$ cat src/rtl/mux4_rr_arbiter_pkg.sv
// Shared state type, sizing constants and the round-robin pick helper for mux4_rr_arbiter.
package arb_pkg;

   typedef enum logic {ARB_IDLE, ARB_GRANT} arb_state_t;

   localparam int NREQ = 4;
   localparam int SELW = 2;

   // Returns {found, idx}: first requester at or after ptr (mod NREQ) that is not masked by excl.
   function automatic logic [SELW:0] rr_pick(input logic [NREQ-1:0] req,
                                             input logic [SELW-1:0] ptr,
                                             input logic [NREQ-1:0] excl);
      logic [SELW:0]   result;
      logic [SELW-1:0] idx;
      result = '0;
      for (int i = 0; i < NREQ; i++) begin
         idx = ptr + SELW'(i);
         if (!result[SELW] && req[idx] && !excl[idx]) begin
            result = {1'b1, idx};
         end
      end
      return result;
   endfunction

endpackage

$ cat src/rtl/mux4_rr_arbiter_if.sv
// Requester-side bus of the four-way round-robin arbiter; requesters use master, the arbiter uses slave.
interface mux4_rr_arbiter_if #(parameter int WIDTH = 32);

   logic [3:0]       req;
   logic [3:0]       done;
   logic [WIDTH-1:0] d0;
   logic [WIDTH-1:0] d1;
   logic [WIDTH-1:0] d2;
   logic [WIDTH-1:0] d3;
   logic [3:0]       gnt;
   logic [1:0]       sel;
   logic             out_valid;
   logic [WIDTH-1:0] out_data;
   logic             busy;
   logic             timeout;

   modport master (
      output req, done, d0, d1, d2, d3,
      input  gnt, sel, out_valid, out_data, busy, timeout
   );

   modport slave (
      input  req, done, d0, d1, d2, d3,
      output gnt, sel, out_valid, out_data, busy, timeout
   );

endinterface

$ cat src/rtl/mux4_rr_arbiter_mux.sv
// yMux4to1: purely combinational 4:1 data selector shared by the arbitrated requesters.
module yMux4to1 #(
   parameter int WIDTH = 32
) (
   input  logic [WIDTH-1:0] d0_i,
   input  logic [WIDTH-1:0] d1_i,
   input  logic [WIDTH-1:0] d2_i,
   input  logic [WIDTH-1:0] d3_i,
   input  logic [1:0]       sel_i,
   output logic [WIDTH-1:0] z_o
);

   always_comb begin
      case (sel_i)
         2'd0:    z_o = d0_i;
         2'd1:    z_o = d1_i;
         2'd2:    z_o = d2_i;
         default: z_o = d3_i;
      endcase
   end

endmodule

$ cat src/rtl/mux4_rr_arbiter.sv
// Round-robin arbiter sharing one yMux4to1 datapath among four requesters.
// Optional grant watchdog enabled by defining ARB_TIMEOUT_EN (limit set by MAX_HOLD).
module mux4_rr_arbiter
   import arb_pkg::*;
#(
   parameter int WIDTH    = 32,
   parameter int MAX_HOLD = 16
) (
   input logic                clk,
   input logic                rst,
   mux4_rr_arbiter_if.slave   bus
);

   arb_state_t       state_q;
   logic [NREQ-1:0]  gnt_q;
   logic [SELW-1:0]  sel_q;
   logic [SELW-1:0]  ptr_q;
   logic [SELW-1:0]  ptr_d;
   logic [NREQ-1:0]  arbExcl;
   logic [SELW:0]    pick;
   logic             normalEnd;
   logic             holdExpired;
   logic             grantEnd;
   logic             newGrant;
   logic [WIDTH-1:0] muxOut;

`ifdef ARB_TIMEOUT_EN
   logic [7:0]       holdCnt_q;
   logic             timeout_q;
`else
   logic [7:0]       unusedMaxHold;
   assign unusedMaxHold = 8'(MAX_HOLD);
`endif

   // sel_q always names the current grantee while in GRANT, so it indexes its req/done lines.
   always_comb begin
      normalEnd   = bus.done[sel_q] | ~bus.req[sel_q];
`ifdef ARB_TIMEOUT_EN
      holdExpired = (holdCnt_q == 8'(MAX_HOLD - 1)) & ~normalEnd;
`else
      holdExpired = 1'b0;
`endif
      grantEnd    = (state_q == ARB_GRANT) & (normalEnd | holdExpired);
      ptr_d       = grantEnd ? sel_q + 2'd1 : ptr_q;
      arbExcl     = (state_q == ARB_GRANT) ? gnt_q : '0;
      pick        = rr_pick(bus.req, ptr_d, arbExcl);
      newGrant    = pick[SELW] & ((state_q == ARB_IDLE) | grantEnd);
   end

   always_ff @(posedge clk or posedge rst) begin
      if (rst) begin
         state_q   <= ARB_IDLE;
         gnt_q     <= '0;
         sel_q     <= '0;
         ptr_q     <= '0;
`ifdef ARB_TIMEOUT_EN
         holdCnt_q <= '0;
         timeout_q <= 1'b0;
`endif
      end else begin
         ptr_q <= ptr_d;
`ifdef ARB_TIMEOUT_EN
         timeout_q <= grantEnd & holdExpired;
         if (newGrant) begin
            holdCnt_q <= '0;
         end else if (state_q == ARB_GRANT) begin
            holdCnt_q <= holdCnt_q + 8'd1;
         end
`endif
         case (state_q)
            ARB_IDLE: begin
               if (pick[SELW]) begin
                  state_q <= ARB_GRANT;
                  gnt_q   <= 4'b0001 << pick[SELW-1:0];
                  sel_q   <= pick[SELW-1:0];
               end
            end
            ARB_GRANT: begin
               // A finished grant hands straight over to the next pending requester when there is one.
               if (grantEnd) begin
                  if (pick[SELW]) begin
                     gnt_q <= 4'b0001 << pick[SELW-1:0];
                     sel_q <= pick[SELW-1:0];
                  end else begin
                     state_q <= ARB_IDLE;
                     gnt_q   <= '0;
                  end
               end
            end
         endcase
      end
   end

   yMux4to1 #(.WIDTH(WIDTH)) dataMux (
      .d0_i  (bus.d0),
      .d1_i  (bus.d1),
      .d2_i  (bus.d2),
      .d3_i  (bus.d3),
      .sel_i (sel_q),
      .z_o   (muxOut)
   );

   assign bus.out_data  = muxOut;
   assign bus.gnt       = gnt_q;
   assign bus.sel       = sel_q;
   assign bus.busy      = (state_q == ARB_GRANT);
   assign bus.out_valid = |(gnt_q & bus.req);
`ifdef ARB_TIMEOUT_EN
   assign bus.timeout   = timeout_q;
`else
   assign bus.timeout   = 1'b0;
`endif

endmodule

$ cat src/flat_wrapper.sv
// flat-port wrapper written by rule: the top's interface ports become plain ports
module mux4_rr_arbiter_flat import arb_pkg::*;
#(
   parameter int WIDTH    = 32,
   parameter int MAX_HOLD = 16
)
  (clk, rst, bus_req, bus_done, bus_d0, bus_d1, bus_d2, bus_d3, bus_gnt, bus_sel, bus_out_valid, bus_out_data, bus_busy, bus_timeout);
  mux4_rr_arbiter_if #(.WIDTH(WIDTH)) bus_i ();
  input logic clk;
  input logic rst;
  input wire logic [$bits(bus_i.req)-1:0] bus_req;
  input wire logic [$bits(bus_i.done)-1:0] bus_done;
  input wire logic [$bits(bus_i.d0)-1:0] bus_d0;
  input wire logic [$bits(bus_i.d1)-1:0] bus_d1;
  input wire logic [$bits(bus_i.d2)-1:0] bus_d2;
  input wire logic [$bits(bus_i.d3)-1:0] bus_d3;
  output wire logic [$bits(bus_i.gnt)-1:0] bus_gnt;
  output wire logic [$bits(bus_i.sel)-1:0] bus_sel;
  output wire logic [$bits(bus_i.out_valid)-1:0] bus_out_valid;
  output wire logic [$bits(bus_i.out_data)-1:0] bus_out_data;
  output wire logic [$bits(bus_i.busy)-1:0] bus_busy;
  output wire logic [$bits(bus_i.timeout)-1:0] bus_timeout;
  assign bus_i.req = bus_req;
  assign bus_i.done = bus_done;
  assign bus_i.d0 = bus_d0;
  assign bus_i.d1 = bus_d1;
  assign bus_i.d2 = bus_d2;
  assign bus_i.d3 = bus_d3;
  assign bus_gnt = bus_i.gnt;
  assign bus_sel = bus_i.sel;
  assign bus_out_valid = bus_i.out_valid;
  assign bus_out_data = bus_i.out_data;
  assign bus_busy = bus_i.busy;
  assign bus_timeout = bus_i.timeout;
  mux4_rr_arbiter #(.WIDTH(WIDTH), .MAX_HOLD(MAX_HOLD)) u_core (.clk(clk), .rst(rst), .bus(bus_i));
endmodule
$ cat config.mk
export PLATFORM = ihp-sg13g2
export DESIGN_NAME = mux4_rr_arbiter_flat
export DESIGN_NICKNAME = d
export VERILOG_FILES = /design/src/rtl/mux4_rr_arbiter_pkg.sv /design/src/rtl/mux4_rr_arbiter_if.sv /design/src/rtl/mux4_rr_arbiter_mux.sv /design/src/rtl/mux4_rr_arbiter.sv /design/src/flat_wrapper.sv
export SDC_FILE = /design/constraint.sdc
export NUM_CORES = 1
export LEC_CHECK = 0
export BUFFER_PORTS_ARGS = -buffer_cell sg13g2_buf_2
export CAP_MARGIN = 5
export CORE_MARGIN = 35
export CORE_UTILIZATION = 39
export CTS_CLUSTER_DIAMETER = 50
export DETAILED_ROUTE_END_ITERATION = 16
export HOLD_SLACK_MARGIN = 0.06
export PLACE_DENSITY = 0.9
export SYNTH_ARGS = -nofsm -noshare
export SYNTH_HDL_FRONTEND = slang
export SYNTH_SLANG_ARGS = --single-unit
export TNS_END_PERCENT = 5
$ cat constraint.sdc
create_clock -name clk -period 1.6 [get_ports clk]
set_input_delay 0.24 -clock clk [delete_from_list [all_inputs] [get_ports clk]]
set_output_delay 0.24 -clock clk [all_outputs]
set_load 0.02 [all_outputs]
# == Word-level counts from Yosys, hierarchy flattened ==
# Cells that the tools add are included.
# totals
input_bits,138
reg_bits,9
output_inout_bits,41
# op_classes
addsub,4
magnitude_cmp,5
n_bitwise,5
reduce_logical,17
n_mux,37
eq_ne,4
shifts,1
# ops
op,count
case mux 32 bit (3 select lines),1
binary-select mux 1 bit (select 2 bit),10
2-to-1 mux 4 bit,4
less-than comparator 2 x 3 -> 1 bit (second input constant),5
2-to-1 mux 1 bit,12
2-to-1 mux 3 bit,4
case mux 4 bit (2 select lines),1
logical AND 1 bit,7
zero test 1 bit,7
2-to-1 mux 2 bit,3
adder 2 x 1 -> 2 bit (second input constant),2
adder 2 bit (second input constant),2
bitwise AND 4 bit,1
case mux 2 bit (2 select lines),1
OR reduction 4 bit,1
<< shifter 1 x 2 -> 4 bit (first input constant),1
equality test 2 x 1 -> 1 bit (second input constant),1
equality test 2 bit (second input constant),1
zero test 2 bit,1
!= test 2 x 1 -> 1 bit (second input constant),1
!= test 2 bit (second input constant),1
NOT 1 bit,2
case mux 1 bit (2 select lines),1
AND reduction 2 bit,1
2 further kinds,2

# == Logic depth before layout (Yosys ltp) ==
# Gate-level depths: netlist of run 1.
# logic_depth
ltp_word,27
ltp_mapped,9

# == Modules after synthesis ==
# A second synthesis of run 1 with hierarchy kept.
# unflattened
cells_unflattened,152
hier_area_um2,2946.5
# by_module_without_submodules
mod,instances,area_per_inst_um2,seq_area_each_um2,cells_per_inst
mux4_rr_arbiter,1,1493.1,440.9,112
yMux4to1,1,1453.3,0.0,40

# == Worst setup path before layout of run 1 ==
# OpenSTA, ideal clock, no wires.
# synth_timing
path_type,flip-flop to flip-flop
from,"register u_core.sel_q[1], in the netlist u_core.bus.sel[1]"
to,"register u_core.gnt_q[0], in the netlist u_core.bus.gnt[0]"
synth_period_minus_slack_ns,1.427
required_time_ns,1.479
arrival_time_ns,1.306
slack_ns,0.173
stages_incl_launch_ff,9
setup_time_ns,0.121
path_cell_list,dfrbpq_1 -> buf_16 -> mux4_1 -> mux2_1 -> a22oi_1 -> and3_1 -> buf_4 -> nor4_1 -> or3_1
# synth_between
elab_chain_len,27
# synth_rtl
element,line,text
"start, declared",mux4_rr_arbiter.sv:16,logic [SELW-1:0] sel_q;
"start signal, assigned",mux4_rr_arbiter.sv:75,sel_q <= pick[SELW-1:0];
"start signal, assigned",mux4_rr_arbiter.sv:83,sel_q <= pick[SELW-1:0];
binary-select mux 1 bit (select 2 bit),mux4_rr_arbiter.sv:37,normalEnd = bus.done[sel_q] | ~bus.req[sel_q];
2-to-1 mux 1 bit (not written as such),mux4_rr_arbiter.sv:37,
NOT 1 bit,mux4_rr_arbiter.sv:37,
bitwise OR 1 bit,mux4_rr_arbiter.sv:37,
bitwise AND 1 bit,mux4_rr_arbiter.sv:43,grantEnd = (state_q == ARB_GRANT) & (normalEnd | holdExpired);
2-to-1 mux 2 bit,mux4_rr_arbiter.sv:44,ptr_d = grantEnd ? sel_q + 2'd1 : ptr_q;
binary-select mux 1 bit (select 2 bit),mux4_rr_arbiter_pkg.sv:18,if (!result[SELW] && req[idx] && !excl[idx]) begin
2-to-1 mux 1 bit (not written as such),mux4_rr_arbiter_pkg.sv:18,
[10 not listed],-,
2-to-1 mux 3 bit,mux4_rr_arbiter_pkg.sv:18,
zero test 1 bit,mux4_rr_arbiter_pkg.sv:18,
logical AND 1 bit (2 in series),mux4_rr_arbiter_pkg.sv:18,
2-to-1 mux 3 bit,mux4_rr_arbiter_pkg.sv:18,
<< shifter 1 x 2 -> 4 bit,"mux4_rr_arbiter.sv:74, mux4_rr_arbiter.sv:82",
2-to-1 mux 4 bit,mux4_rr_arbiter.sv:81,if (pick[SELW]) begin
2-to-1 mux 4 bit,mux4_rr_arbiter.sv:80,if (grantEnd) begin
case mux 4 bit (2 select lines),mux4_rr_arbiter.sv:70,case (state_q)
"end signal, assigned",mux4_rr_arbiter.sv:74,gnt_q <= 4'b0001 << pick[SELW-1:0];
"end signal, assigned",mux4_rr_arbiter.sv:82,gnt_q <= 4'b0001 << pick[SELW-1:0];
"end, declared",mux4_rr_arbiter.sv:15,logic [NREQ-1:0] gnt_q;
# Several ways; a longest one is shown, not always the timed one. The select of a mux whose other input is x is not followed.
# A chain may end at the register's enable or synchronous reset.

# == Final worst setup path of run 1 ==
# layout_timing
from,"register u_core.sel_q[0], in the netlist u_core.bus.sel[0]"
to,output port bus_out_data[18]
# layout_between
elab_chain_len,2
# layout_rtl
element,line,text
"equality test 2 bit, or another cell as far along",mux4_rr_arbiter_mux.sv:14,case (sel_i)
case mux 32 bit (3 select lines) *,mux4_rr_arbiter_mux.sv:14,
"end, declared",flat_wrapper.sv:20,output wire logic [$bits(bus_i.out_data)-1:0] bus_out_data;
# Every way passes the cells marked *; elsewhere a longest branch is shown, timed or not.

==> results of run 1 <==
[worst min-delay path by stage]
stage | from | end | slack, ns | cells past startpoint
after floorplan | u_core.ptr_q[0] | u_core.ptr_q[0] | 0.28 | 2
after global placement | u_core.ptr_q[0] | u_core.ptr_q[0] | 0.32 | 2
after detailed placement | u_core.ptr_q[0] | u_core.ptr_q[0] | 0.32 | 2
after CTS | u_core.ptr_q[0] | u_core.ptr_q[0] | 0.33 | 2
after global routing | u_core.bus.gnt[3] | u_core.bus.gnt[3] | 0.36 | 2
final | u_core.bus.gnt[1] | u_core.bus.gnt[1] | 0.34 | 2
[state kept, by name (all words and copies together) (netlist names)]
| register | count |
|---|---|
| u_core.bus.gnt | 4 |
| u_core.bus.sel | 2 |
| u_core.ptr_q | 2 |
| u_core.bus.busy | 1 |
[power groups by stage]
| stage | Clock [mW] | Sequential, mW | Combinational, mW |
|---|---|---|---|
| after floorplan | 0 | 0.536 | 1.85 |
| after global placement | 0 | 0.543 | 2.52 |
| after detailed placement | 0 | 0.547 | 2.55 |
| after CTS | 0.122 | 0.544 | 2.58 |
| after global routing | 0.128 | 0.557 | 2.71 |
| final | 0.118 | 0.545 | 2.58 |
[cells in the final DEF (no fill, tap or decap), types with 3 or more instances in the layout]
| cell | Yosys | final |
|---|---|---|
| o21ai_1 | 10 | 10 |
| nand3_1 | 4 | 4 |
| a22oi_1 | 5 | 5 |
| buf_4 | 1 | 5 |
| a21o_1 | 3 | 3 |
| mux2_1 | 5 | 5 |
| dfrbpq_1 | 9 | 9 |
| a21oi_1 | 3 | 3 |
| a221oi_1 | 4 | 4 |
| nand2b_1 | 6 | 6 |
| and3_1 | 6 | 6 |
| mux4_1 | 34 | 34 |
| nor2b_1 | 5 | 5 |
| inv_1 | 4 | 5 |
| buf_2 | 6 | 182 |
| nand2_1 | 19 | 19 |
| buf_1 | 6 | 10 |
[cell families after synthesis]
group,synth area share (%)
and+or+nand+nor,16.7
AOI/OAI and AO/OA,9.74
buffers and inverters,6.52
muxes,50.3
other,0.263
DFF,16.0
xor gates and xnor gates,0.527
[stage by stage]
step | area, sq um | hold WS, ns | power, mW
floorplan | 2760 | 0.282 | 2.38
global placement | 4340 | 0.317 | 3.06
detailed placement | 4340 | 0.323 | 3.10
CTS | 4420 | 0.333 | 3.24
global route | 4420 | 0.361 | 3.39
finish | 4420 | 0.343 | 3.24
[area by class of cell]
| type | count | area (sq um) |
|---|---|---|
| Timing Repair Buffer | 195 | 1780 |
| Tie cell | 1 | 7.26 |
| Fill cell | 357 | 2240 |
| Sequential cell | 9 | 441 |
| Multi-Input combinational cell | 115 | 2130 |
| Inverter | 4 | 21.8 |
| Clock buffer | 3 | 43.5 |
| Clock inverter | 1 | 5.44 |
[metal layers]
metal   GRT usage, %  up-vias  wire length (microns)
Metal5             0        -                      8
Metal4             0        3                    218
Metal3          11.6       47                   6150
Metal2          18.1      823                   7370
Metal1             -      989                      -
[timing repair]
action                                  4_1_cts  5_1_grt
resized for setup                             5        2
setup buffers                                 0        0
endpoints found under the setup margin       15        8
[synth_stat cells, types with 4 or more instances]
library cell  instances
mux2_1                5
inv_1                 4
a221oi_1              4
mux4_1               34
buf_2                 6
and3_1                6
a22oi_1               5
nand3_1               4
nor2b_1               5
o21ai_1              10
buf_1                 6
nand2b_1              6
nand2_1              19
dfrbpq_1              9
[worst max-delay path, delay by kind of cell, from the launching register on]
| kind | cells | cell delay, ns |
|---|---|---|
| buffers and inverters | 4 | 0.62 |
| multiplexers | 1 | 0.23 |
| flip-flops | 1 | 0.25 |
==> impl_metrics.csv, run 1 <==
group,metric,value,unit
synthesis,ys_seq_area_share,16.0,%
worst_setup_path,worstSetupPathType,"reg -> out",
cells_and_area,area_growth,60.5,%
cts,cts_buffers,3,
synthesis,synth_ff_type,"dfrbpq_1",
worst_setup_path,critPathLaunchType,"register",
worst_setup_path,r2r_end,"u_core.bus.gnt[0]",
timing,drv_slew,0,
timing,fin_ws,0.0934,ns
power_and_ir_drop,power.share.clock,3.7,%
synthesis,synth_cell_types,27,
cts,hold_buffers,0,
global_route,gr-total-overflow,0,
cts,clk_path_buf_depth,2,
detailed_routing,vias,1862,
detailed_routing,ant_nets,0,
worst_setup_path,startpoint,"u_core.bus.sel[0]",
global_route,grt_max_degree,9,
detailed_routing,wl_per_cell,41.9,microns
power_and_ir_drop,switching_share,40.6,%
run,max_cap_viol_count,0,
global_route,grt_pass1_wl,18100,microns
cts,cts_num_sinks,9,
cells_and_area,utilization,66.3,%
synthesis,yosysWarnings,1,
placement,post-place-cells,324,
detailed_routing,drt-initial-drc-count,109,
worst_setup_path,r2r_cells,6,
timing,fmax,664,MHz
timing,fin_setup_tns,0,ns
worst_setup_path,arrival,1.27,ns
global_route,grt_pass1_vias,2007,
worst_setup_path,crit_fanout,8,
synthesis,synthCells,143,
synthesis,synth_nets,281,
die,core,0.00667,sq mm
synthesis,synth_area_per_cell,19.3,sq um
synthesis,yosysTopAreaCellShare,47.0,%
die,rows,21,
cells_and_area,instances_no_fill,328,
cts,root_buffer,"buf_4",
timing,drv_fanout,0,
cells_and_area,drive_gt1_share,57.3,%
die,taps,0,
cts,clkTransAtPathRegs,0.04,ns
power_and_ir_drop,p_seq_share,16.8,%
worst_setup_path,critPathCapture,"bus_out_data[18]",
cts,clk_latency,0.17,ns
timing,worstMarginPinSlew,0.316,ns
detailed_routing,via_per_inst,5.68,
worst_setup_path,r2r_slack,0.15,ns
timing,hold_viol,0,
power_and_ir_drop,p_int,1.92,mW
power_and_ir_drop,power_leakage,172,nW
worst_setup_path,cp-end-kind,"output pin",
synthesis,ys_seq_elements,9,
die,die_w,154,microns
placement,dpl.hpwl,12900,microns
die,start_util,41.3,%
power_and_ir_drop,ir_drop,0.00563,V
detailed_routing,drt-pass1-iter-count,4,
worst_setup_path,path_cells,"buf_2, buf_2, buf_8, mux4_1, buf_2",
global_route,grt_antenna_before_repair,0,
timing,finalCritPeriodShare,94.2,%
status,status,"completed",
die,die_y,154,microns
placement,portBuffers,177,
cts,cts_tree,"built",
cells_and_area,final_nets,467,
placement,place.gp.congestion,0.635,
worst_setup_path,cp_slowest_stage_delay,0.25,ns
timing,final.min_clock_period,1.51,ns
synthesis,yosys.area.top_type,"mux4_1",
power_and_ir_drop,p_comb_share,79.5,%
synthesis,synthTopCellsByArea,"mux4_1, dfrbpq_1, nand2_1, mux2_1, o21ai_1",
power_and_ir_drop,p_sw,1.31,mW
global_route,grt_use_total,7.26,%
timing,clock_skew,0.00297,ns
timing,setup_viol,0,
cells_and_area,antenna_cells,0,
timing,relSlewSlack,87.4,%
die,io_pins,179,
synthesis,netlist_area,0.00276,sq mm
detailed_routing,drcViolationCount,0,
worst_setup_path,crit_slowest_cell,"dfrbpq_1",
die,die_area,0.0237,sq mm
cts,h-tree-depth,1,
worst_setup_path,critPathMostFrequentCell,"buf_2",
min_path,hold_path_class,"reg -> reg",
worst_setup_path,cp.required,1.36,ns
placement,post-place-ws,0.0513,ns
power_and_ir_drop,powerDensity,732,mW/mm^2
worst_setup_path,reg2reg_from,"u_core.bus.sel[1]",
detailed_routing,wl,13700,microns
Power figures use the tool's default switching activity.
==> run 2: changes to the inputs <==
--- a/config.mk
+++ b/config.mk
@@ -8,12 +8,14 @@
 export BUFFER_PORTS_ARGS = -buffer_cell sg13g2_buf_2
 export CAP_MARGIN = 5
 export CORE_MARGIN = 35
-export CORE_UTILIZATION = 39
+export CORE_UTILIZATION = 40
 export CTS_CLUSTER_DIAMETER = 50
 export DETAILED_ROUTE_END_ITERATION = 16
 export HOLD_SLACK_MARGIN = 0.06
-export PLACE_DENSITY = 0.9
+export PLACE_DENSITY = 0.89
+export SETUP_SLACK_MARGIN = 0.1
 export SYNTH_ARGS = -nofsm -noshare
 export SYNTH_HDL_FRONTEND = slang
+export SYNTH_HIERARCHICAL = 1
 export SYNTH_SLANG_ARGS = --single-unit
 export TNS_END_PERCENT = 5
==> impl_metrics.csv, run 2 <==
group,metric,value,unit
global_route,grt_pass1_wl,19600,microns
global_route,grt_pass1_vias,2156,
die,rows,21,
synthesis,synthCells,152,
cts,hold_buffers,0,
die,die_y,156,microns
timing,drv_fanout,0,
worst_setup_path,cp.buffers_inverters,0,
synthesis,yosys.area.top_type,"mux4_1",
synthesis,ys_top_cells_by_count,"mux4_1, nand2_1, o21ai_1",
placement,dpl.hpwl,13600,microns
power_and_ir_drop,power_leakage,182,nW
timing,hold_viol,0,
run,max_cap_viol_count,0,
synthesis,yosysMostFrequentCell,"mux4_1",
cells_and_area,nFillCells,335,
cells_and_area,largest_reg_flops,4,
detailed_routing,wl_per_cell,43.8,microns
placement,portBuffers,177,
power_and_ir_drop,p_sw,1.40,mW
cts,cts_buffers,3,
synthesis,yosysTopAreaCellShare,41.4,%
worst_setup_path,cp-end-kind,"register",
power_and_ir_drop,power,3.33,mW
cts,clk_latency,0.16,ns
detailed_routing,via_per_inst,5.92,
timing,final.min_clock_period,1.46,ns
global_route,grt_antenna_before_repair,0,
cells_and_area,drive_gt1_share,57.5,%
synthesis,synthTopCellsByArea,"mux4_1, dfrbpq_1, buf_16, a221oi_1, nand2_1",
synthesis,synth-xor-area-share,0,%
worst_setup_path,worstSetupPathType,"reg -> reg",
synthesis,yosysWarnings,5,
timing,clock_skew,0.00182,ns
timing,drv_slew,0,
timing,rsz0062_at_grt,"yes",
power_and_ir_drop,switching_share,42.2,%
worst_setup_path,critPathTopFamily,"compound AO/OA/AOI/OAI gates",
cts,root_buffer,"buf_4",
cts,cts_num_sinks,9,
worst_setup_path,crit_slowest_cell,"dfrbpq_1",
die,start_util,43.4,%
detailed_routing,ant_nets,0,
timing,setup_viol,0,
synthesis,muxShareOfSynthArea,44.5,%
die,taps,0,
synthesis,synth_comb_area_leader,"multiplexers",
cells_and_area,final_nets,480,
detailed_routing,drcViolationCount,0,
cells_and_area,final_common_cell,"buf_2",
power_and_ir_drop,p_seq_share,16.5,%
cells_and_area,antenna_cells,0,
detailed_routing,vias,2018,
die,die_w,156,microns
global_route,gr-total-overflow,0,
detailed_routing,drt-pass1-iter-count,4,
timing,finalCritPeriodShare,91.2,%
timing,relSlewSlack,89.8,%
synthesis,synth-simple-area-share,15.4,%
cts,cts_tree,"built",
timing,fmax,685,MHz
synthesis,ys_seq_area_share,15.0,%
power_and_ir_drop,p_comb_share,79.9,%
synthesis,netlist_area,0.00295,sq mm
cts,clkTransAtPathRegs,0.04,ns
worst_setup_path,arrival,1.49,ns
worst_setup_path,path_cells,"nor2_1, a221oi_1, o21ai_1, a221oi_1, nand4_1, o21ai_1",
timing,fin_setup_tns,0,ns
global_route,grt_use_total,7.87,%
cells_and_area,area_growth,51.8,%
cts,h-tree-depth,1,
synthesis,synth_ff_type,"dfrbpq_1",
status,status,"completed",
synthesis,synth_compound_area_share,11.9,%
worst_setup_path,cp.required,1.63,ns
power_and_ir_drop,power.share.clock,3.6,%
cts,clk_path_buf_depth,2,
power_and_ir_drop,powerDensity,745,mW/mm^2
power_and_ir_drop,ir_drop,0.00502,V
detailed_routing,wl,14900,microns
timing,worstMarginPinSlew,0.257,ns
worst_setup_path,cp_slowest_stage_delay,0.27,ns
synthesis,synth_cell_types,29,
cells_and_area,design_area,0.00447,sq mm
worst_setup_path,crit_fanout,7,
die,die_area,0.0243,sq mm
global_route,grt_max_degree,9,
placement,place.gp.congestion,0.699,
synthesis,synth_area_per_cell,19.4,sq um
synthesis,ys_seq_elements,9,
die,io_pins,179,
min_path,hold_path_class,"reg -> reg",
cells_and_area,layout_common_cells,"buf_2, mux4_1, nand2_1",
placement,place_area,0.00434,sq mm
detailed_routing,drt-initial-drc-count,137,
synthesis,synth_nets,290,
power_and_ir_drop,p_int,1.93,mW
die,core,0.00678,sq mm
worst_setup_path,critPathLaunchType,"register",
==> run 2: cell count changes after synthesis, sizes merged, moves of 3 or more <==
cell    delta
nand2      -3
inv        +5
and2       +9
nand2b     -3
nor2       +4
a221oi     +5
and3       -6
==> run 2: metrics by stage <==
stage                     worst slack [ns]  instances  hold WS [ns]  utilization, %
after detailed placement           0.00833        332         0.336            64.0
after floorplan                      0.243        152         0.301               -
final                                0.141        341         0.356            65.9
after CTS                           0.0372        336         0.353            65.1
after global routing                0.0540        341         0.375            65.9
after global placement              0.0866        332         0.336            64.0
==> run 2: tightest hold or removal path, cell delays in order (launching register included) <==
cell and delay [ns]:
dfrbpq_1 0.22, nand2_1 0.05, o21ai_1 0.05
==> run 2: path summary, 6_finish.rpt <==
check / start / endpoint / cells past startpoint / slack [ns]
max: u_core/bus.sel[1] / u_core/bus.gnt[3] / 6 / 0.14
min: u_core/bus.gnt[3] / u_core/bus.gnt[3] / 2 / 0.36
max reg2reg: u_core/bus.sel[1] / u_core/bus.gnt[3] / 6 / 0.14
min reg2reg: u_core/bus.gnt[3] / u_core/bus.gnt[3] / 2 / 0.36
max in group asynchronous: rst / u_core/bus.gnt[3] / 3 / 1.02
min in group asynchronous: rst / u_core/bus.gnt[1] / 2 / 0.37
==> run 2: area by class of cell <==
type                    count  area [sq um]  share of cell area [%]
clock buffers               3          43.5                   0.974
clock inverters             1          5.44                   0.122
inverters                   9          50.8                    1.14
multi-input cells         120          2110                    47.3
flip-flops and latches      9           443                    9.90
tie cells                   1          7.26                   0.162
repair buffers            198          1810                    40.4
==> run 2: kinds of logic after synthesis <==
kind of cell    after synthesis
simple gates                 52
mux                          37
compound gates               31
buf+inv                      22
flops                         9
other cells                   1
==> run 2: layer usage <==
| metal | vias up | routed length (microns) | global-route usage (%) |
|---|---|---|---|
| Metal1 | 1022 | - | - |
| Metal2 | 962 | 7380 | 17.6 |
| Metal3 | 34 | 7410 | 14.2 |
| Metal4 | 0 | 144 | 0 |
| Metal5 | - | 0 | 0 |
==> run 2: what timing repair did <==
item | CTS | global route
pin swaps | 0 | 1
gates resized for setup | 11 | 5
setup buffers | 0 | 5
setup endpoints to repair | 32 | 23
==> run 2: power groups by stage <==
stage | clock network (mW) | logic (mW) | registers (mW)
2_1_floorplan | 0 | 1.99 | 0.560
3_3_place_gp | 0 | 2.51 | 0.544
3_5_place_dp | 0 | 2.56 | 0.547
4_1_cts | 0.124 | 2.59 | 0.544
5_1_grt | 0.131 | 2.79 | 0.562
6_report | 0.120 | 2.66 | 0.548
==> run 3: changes to the inputs <==
--- a/config.mk
+++ b/config.mk
@@ -8,11 +8,11 @@
 export BUFFER_PORTS_ARGS = -buffer_cell sg13g2_buf_2
 export CAP_MARGIN = 5
 export CORE_MARGIN = 35
-export CORE_UTILIZATION = 40
+export CORE_UTILIZATION = 43
 export CTS_CLUSTER_DIAMETER = 50
 export DETAILED_ROUTE_END_ITERATION = 16
 export HOLD_SLACK_MARGIN = 0.06
-export PLACE_DENSITY = 0.89
+export PLACE_DENSITY = 0.95
 export SETUP_SLACK_MARGIN = 0.1
 export SYNTH_ARGS = -nofsm -noshare
 export SYNTH_HDL_FRONTEND = slang
==> constraint.sdc (replaced) <==
create_clock -name clk -period 1.7 [get_ports clk]
set_input_delay 0.255 -clock clk [delete_from_list [all_inputs] [get_ports clk]]
set_output_delay 0.255 -clock clk [all_outputs]
set_load 0.02 [all_outputs]
==> impl_metrics.csv, run 3 (same netlist as run 2, synthesis figures left out) <==
group,metric,value,unit
cells_and_area,largest_reg_flops,4,
global_route,use_metal2,17.7,%
worst_setup_path,critPathMostFrequentCell,"a221oi_1",
cts,post-cts-setup-buffer-count,0,
die,die_w,153,microns
cts,hold_buffers,0,
power_and_ir_drop,power.share.clock,3.7,%
global_route,grt_use_metal4,0.186,%
global_route,grt_max_degree,9,
timing,setup_viol,0,
cts,cts_tree,"built",
global_route,gr-usage-metal3,14.4,%
cells_and_area,drive_gt1_share,56.1,%
power_and_ir_drop,p_int,1.76,mW
min_path,hold_path_class,"in -> async",
cells_and_area,utilization,67.1,%
worst_setup_path,reg2reg_from,"u_core/bus.sel[0]",
timing,worstMarginPinSlew,0.471,ns
detailed_routing,wl,14700,microns
die,io_pins,179,
placement,portBuffers,177,
worst_setup_path,r2r_slack,0.13,ns
worst_setup_path,arrival,1.59,ns
placement,place.gp.congestion,0.683,
timing,clock_skew,0.00374,ns
power_and_ir_drop,power,3.04,mW
die,start_util,45.0,%
detailed_routing,drt-pass1-iter-count,4,
die,die_y,153,microns
detailed_routing,via_per_inst,6.10,
placement,place_area,0.00433,sq mm
placement,post-place-cells,331,
die,taps,0,
cells_and_area,final_common_cell,"buf_2",
worst_setup_path,worstSetupPathType,"reg -> reg",
detailed_routing,drt-initial-drc-count,182,
timing,drv_slew,0,
cts,cts_buffers,3,
worst_setup_path,crit_slowest_cell,"a221oi_1",
worst_setup_path,critPathLaunchType,"register",
cts,clk_path_buf_depth,2,
power_and_ir_drop,switching_share,42.1,%
global_route,grt_pass1_vias,2133,
worst_setup_path,startpoint,"u_core/bus.sel[0]",
die,die_area,0.0233,sq mm
cells_and_area,antenna_cells,0,
die,core,0.00655,sq mm
detailed_routing,drcViolationCount,0,
global_route,grt_antenna_before_repair,0,
placement,dpl.hpwl,13600,microns
global_route,grt_pass1_wl,19400,microns
timing,hold_viol,0,
worst_setup_path,r2r_end,"u_core/bus.gnt[1]",
cts,cts_resized,3,
global_route,grt_use_total,8.02,%
die,rows,21,
worst_setup_path,path_cells,"nand3b_1, o21ai_1, a221oi_1, mux2_1, nand4_1, a221oi_1",
global_route,gr-total-overflow,0,
timing,fin_setup_tns,0,ns
cells_and_area,final_nets,474,
timing,relSlewSlack,81.2,%
cells_and_area,area_growth,49.3,%
global_route,grt.busiest_layer,"Metal2",
detailed_routing,vias,2042,
cts,root_buffer,"buf_4",
detailed_routing,wl_per_cell,44.0,microns
power_and_ir_drop,ir_drop,0.00583,V
worst_setup_path,cp-end-kind,"register",
power_and_ir_drop,powerDensity,692,mW/mm^2
worst_setup_path,crit_fanout,7,
worst_setup_path,cp.required,1.72,ns
power_and_ir_drop,p_seq_share,16.7,%
cts,clk_latency,0.17,ns
power_and_ir_drop,p_sw,1.28,mW
cells_and_area,layout_common_cells,"buf_2, mux4_1, nand2_1",
worst_setup_path,r2r_cells,6,
cts,clkTransAtPathRegs,0.04,ns
cts,h-tree-depth,1,
timing,finalCritPeriodShare,92.6,%
cells_and_area,instances_no_fill,335,
detailed_routing,ant_nets,0,
cells_and_area,design_area,0.00440,sq mm
timing,drv_fanout,0,
cts,cts_num_sinks,9,
power_and_ir_drop,power_leakage,170,nW
worst_setup_path,cp_slowest_stage_delay,0.43,ns
status,status,"completed",
timing,rsz0062_at_grt,"yes",
power_and_ir_drop,p_comb_share,79.6,%
timing,fmax,636,MHz
timing,final.min_clock_period,1.57,ns
run,max_cap_viol_count,0,
## run 3: cell count changes in the layout (fill, tap and decap cells not counted), sizes merged
cell / delta
buf: -6
## run 3: layout make-up
cell class              instances  area (sq um)
clock buffers                   3          43.5
clock inverters                 1          5.44
tie cells                       1          7.26
fillers                       324          2160
inverters                       9          50.8
multi-input cells             120          2110
flip-flops and latches          9           441
repair buffers                192          1740
## run 3: worst max-delay path by stage
stage                        endpoint  slack, ns  cells after the start
floorplan           u_core/bus.gnt[2]       0.34                      8
global placement     bus_out_data[21]       0.17                      4
detailed placement  u_core/bus.gnt[1]       0.07                      7
CTS                   bus_out_data[8]       0.05                      4
global route        u_core/bus.gnt[1]       0.05                      6
finish              u_core/bus.gnt[1]       0.13                      6
## run 3: layer usage
layer | wire (microns) | up-vias
Metal5 | 49 | -
Metal4 | 673 | 2
Metal3 | 7260 | 85
Metal2 | 6760 | 946
Metal1 | - | 1009
## run 3: through the flow
stage               hold WS (ns)  setup WS (ns)
detailed placement         0.333         0.0708
floorplan                  0.301          0.343
finish                     0.301          0.127
global route               0.307         0.0510
global placement           0.329          0.173
CTS                        0.306         0.0480
## run 3: power groups by stage
stage                     registers [mW]  logic (mW)  clock network, mW
after detailed placement           0.511        2.40                  0
after global routing               0.519        2.55              0.125
after global placement             0.509        2.35                  0
final                              0.509        2.42              0.113
after floorplan                    0.527        1.87                  0
after CTS                          0.508        2.41              0.114
## run 3: critical path: cells and delay by family, from the launching register on
| kind | cells | cell delay (ns) |
|---|---|---|
| AOI/OAI and AO/OA | 3 | 0.69 |
| muxes | 1 | 0.22 |
| DFF | 1 | 0.24 |
| and+or+nand+nor | 2 | 0.28 |
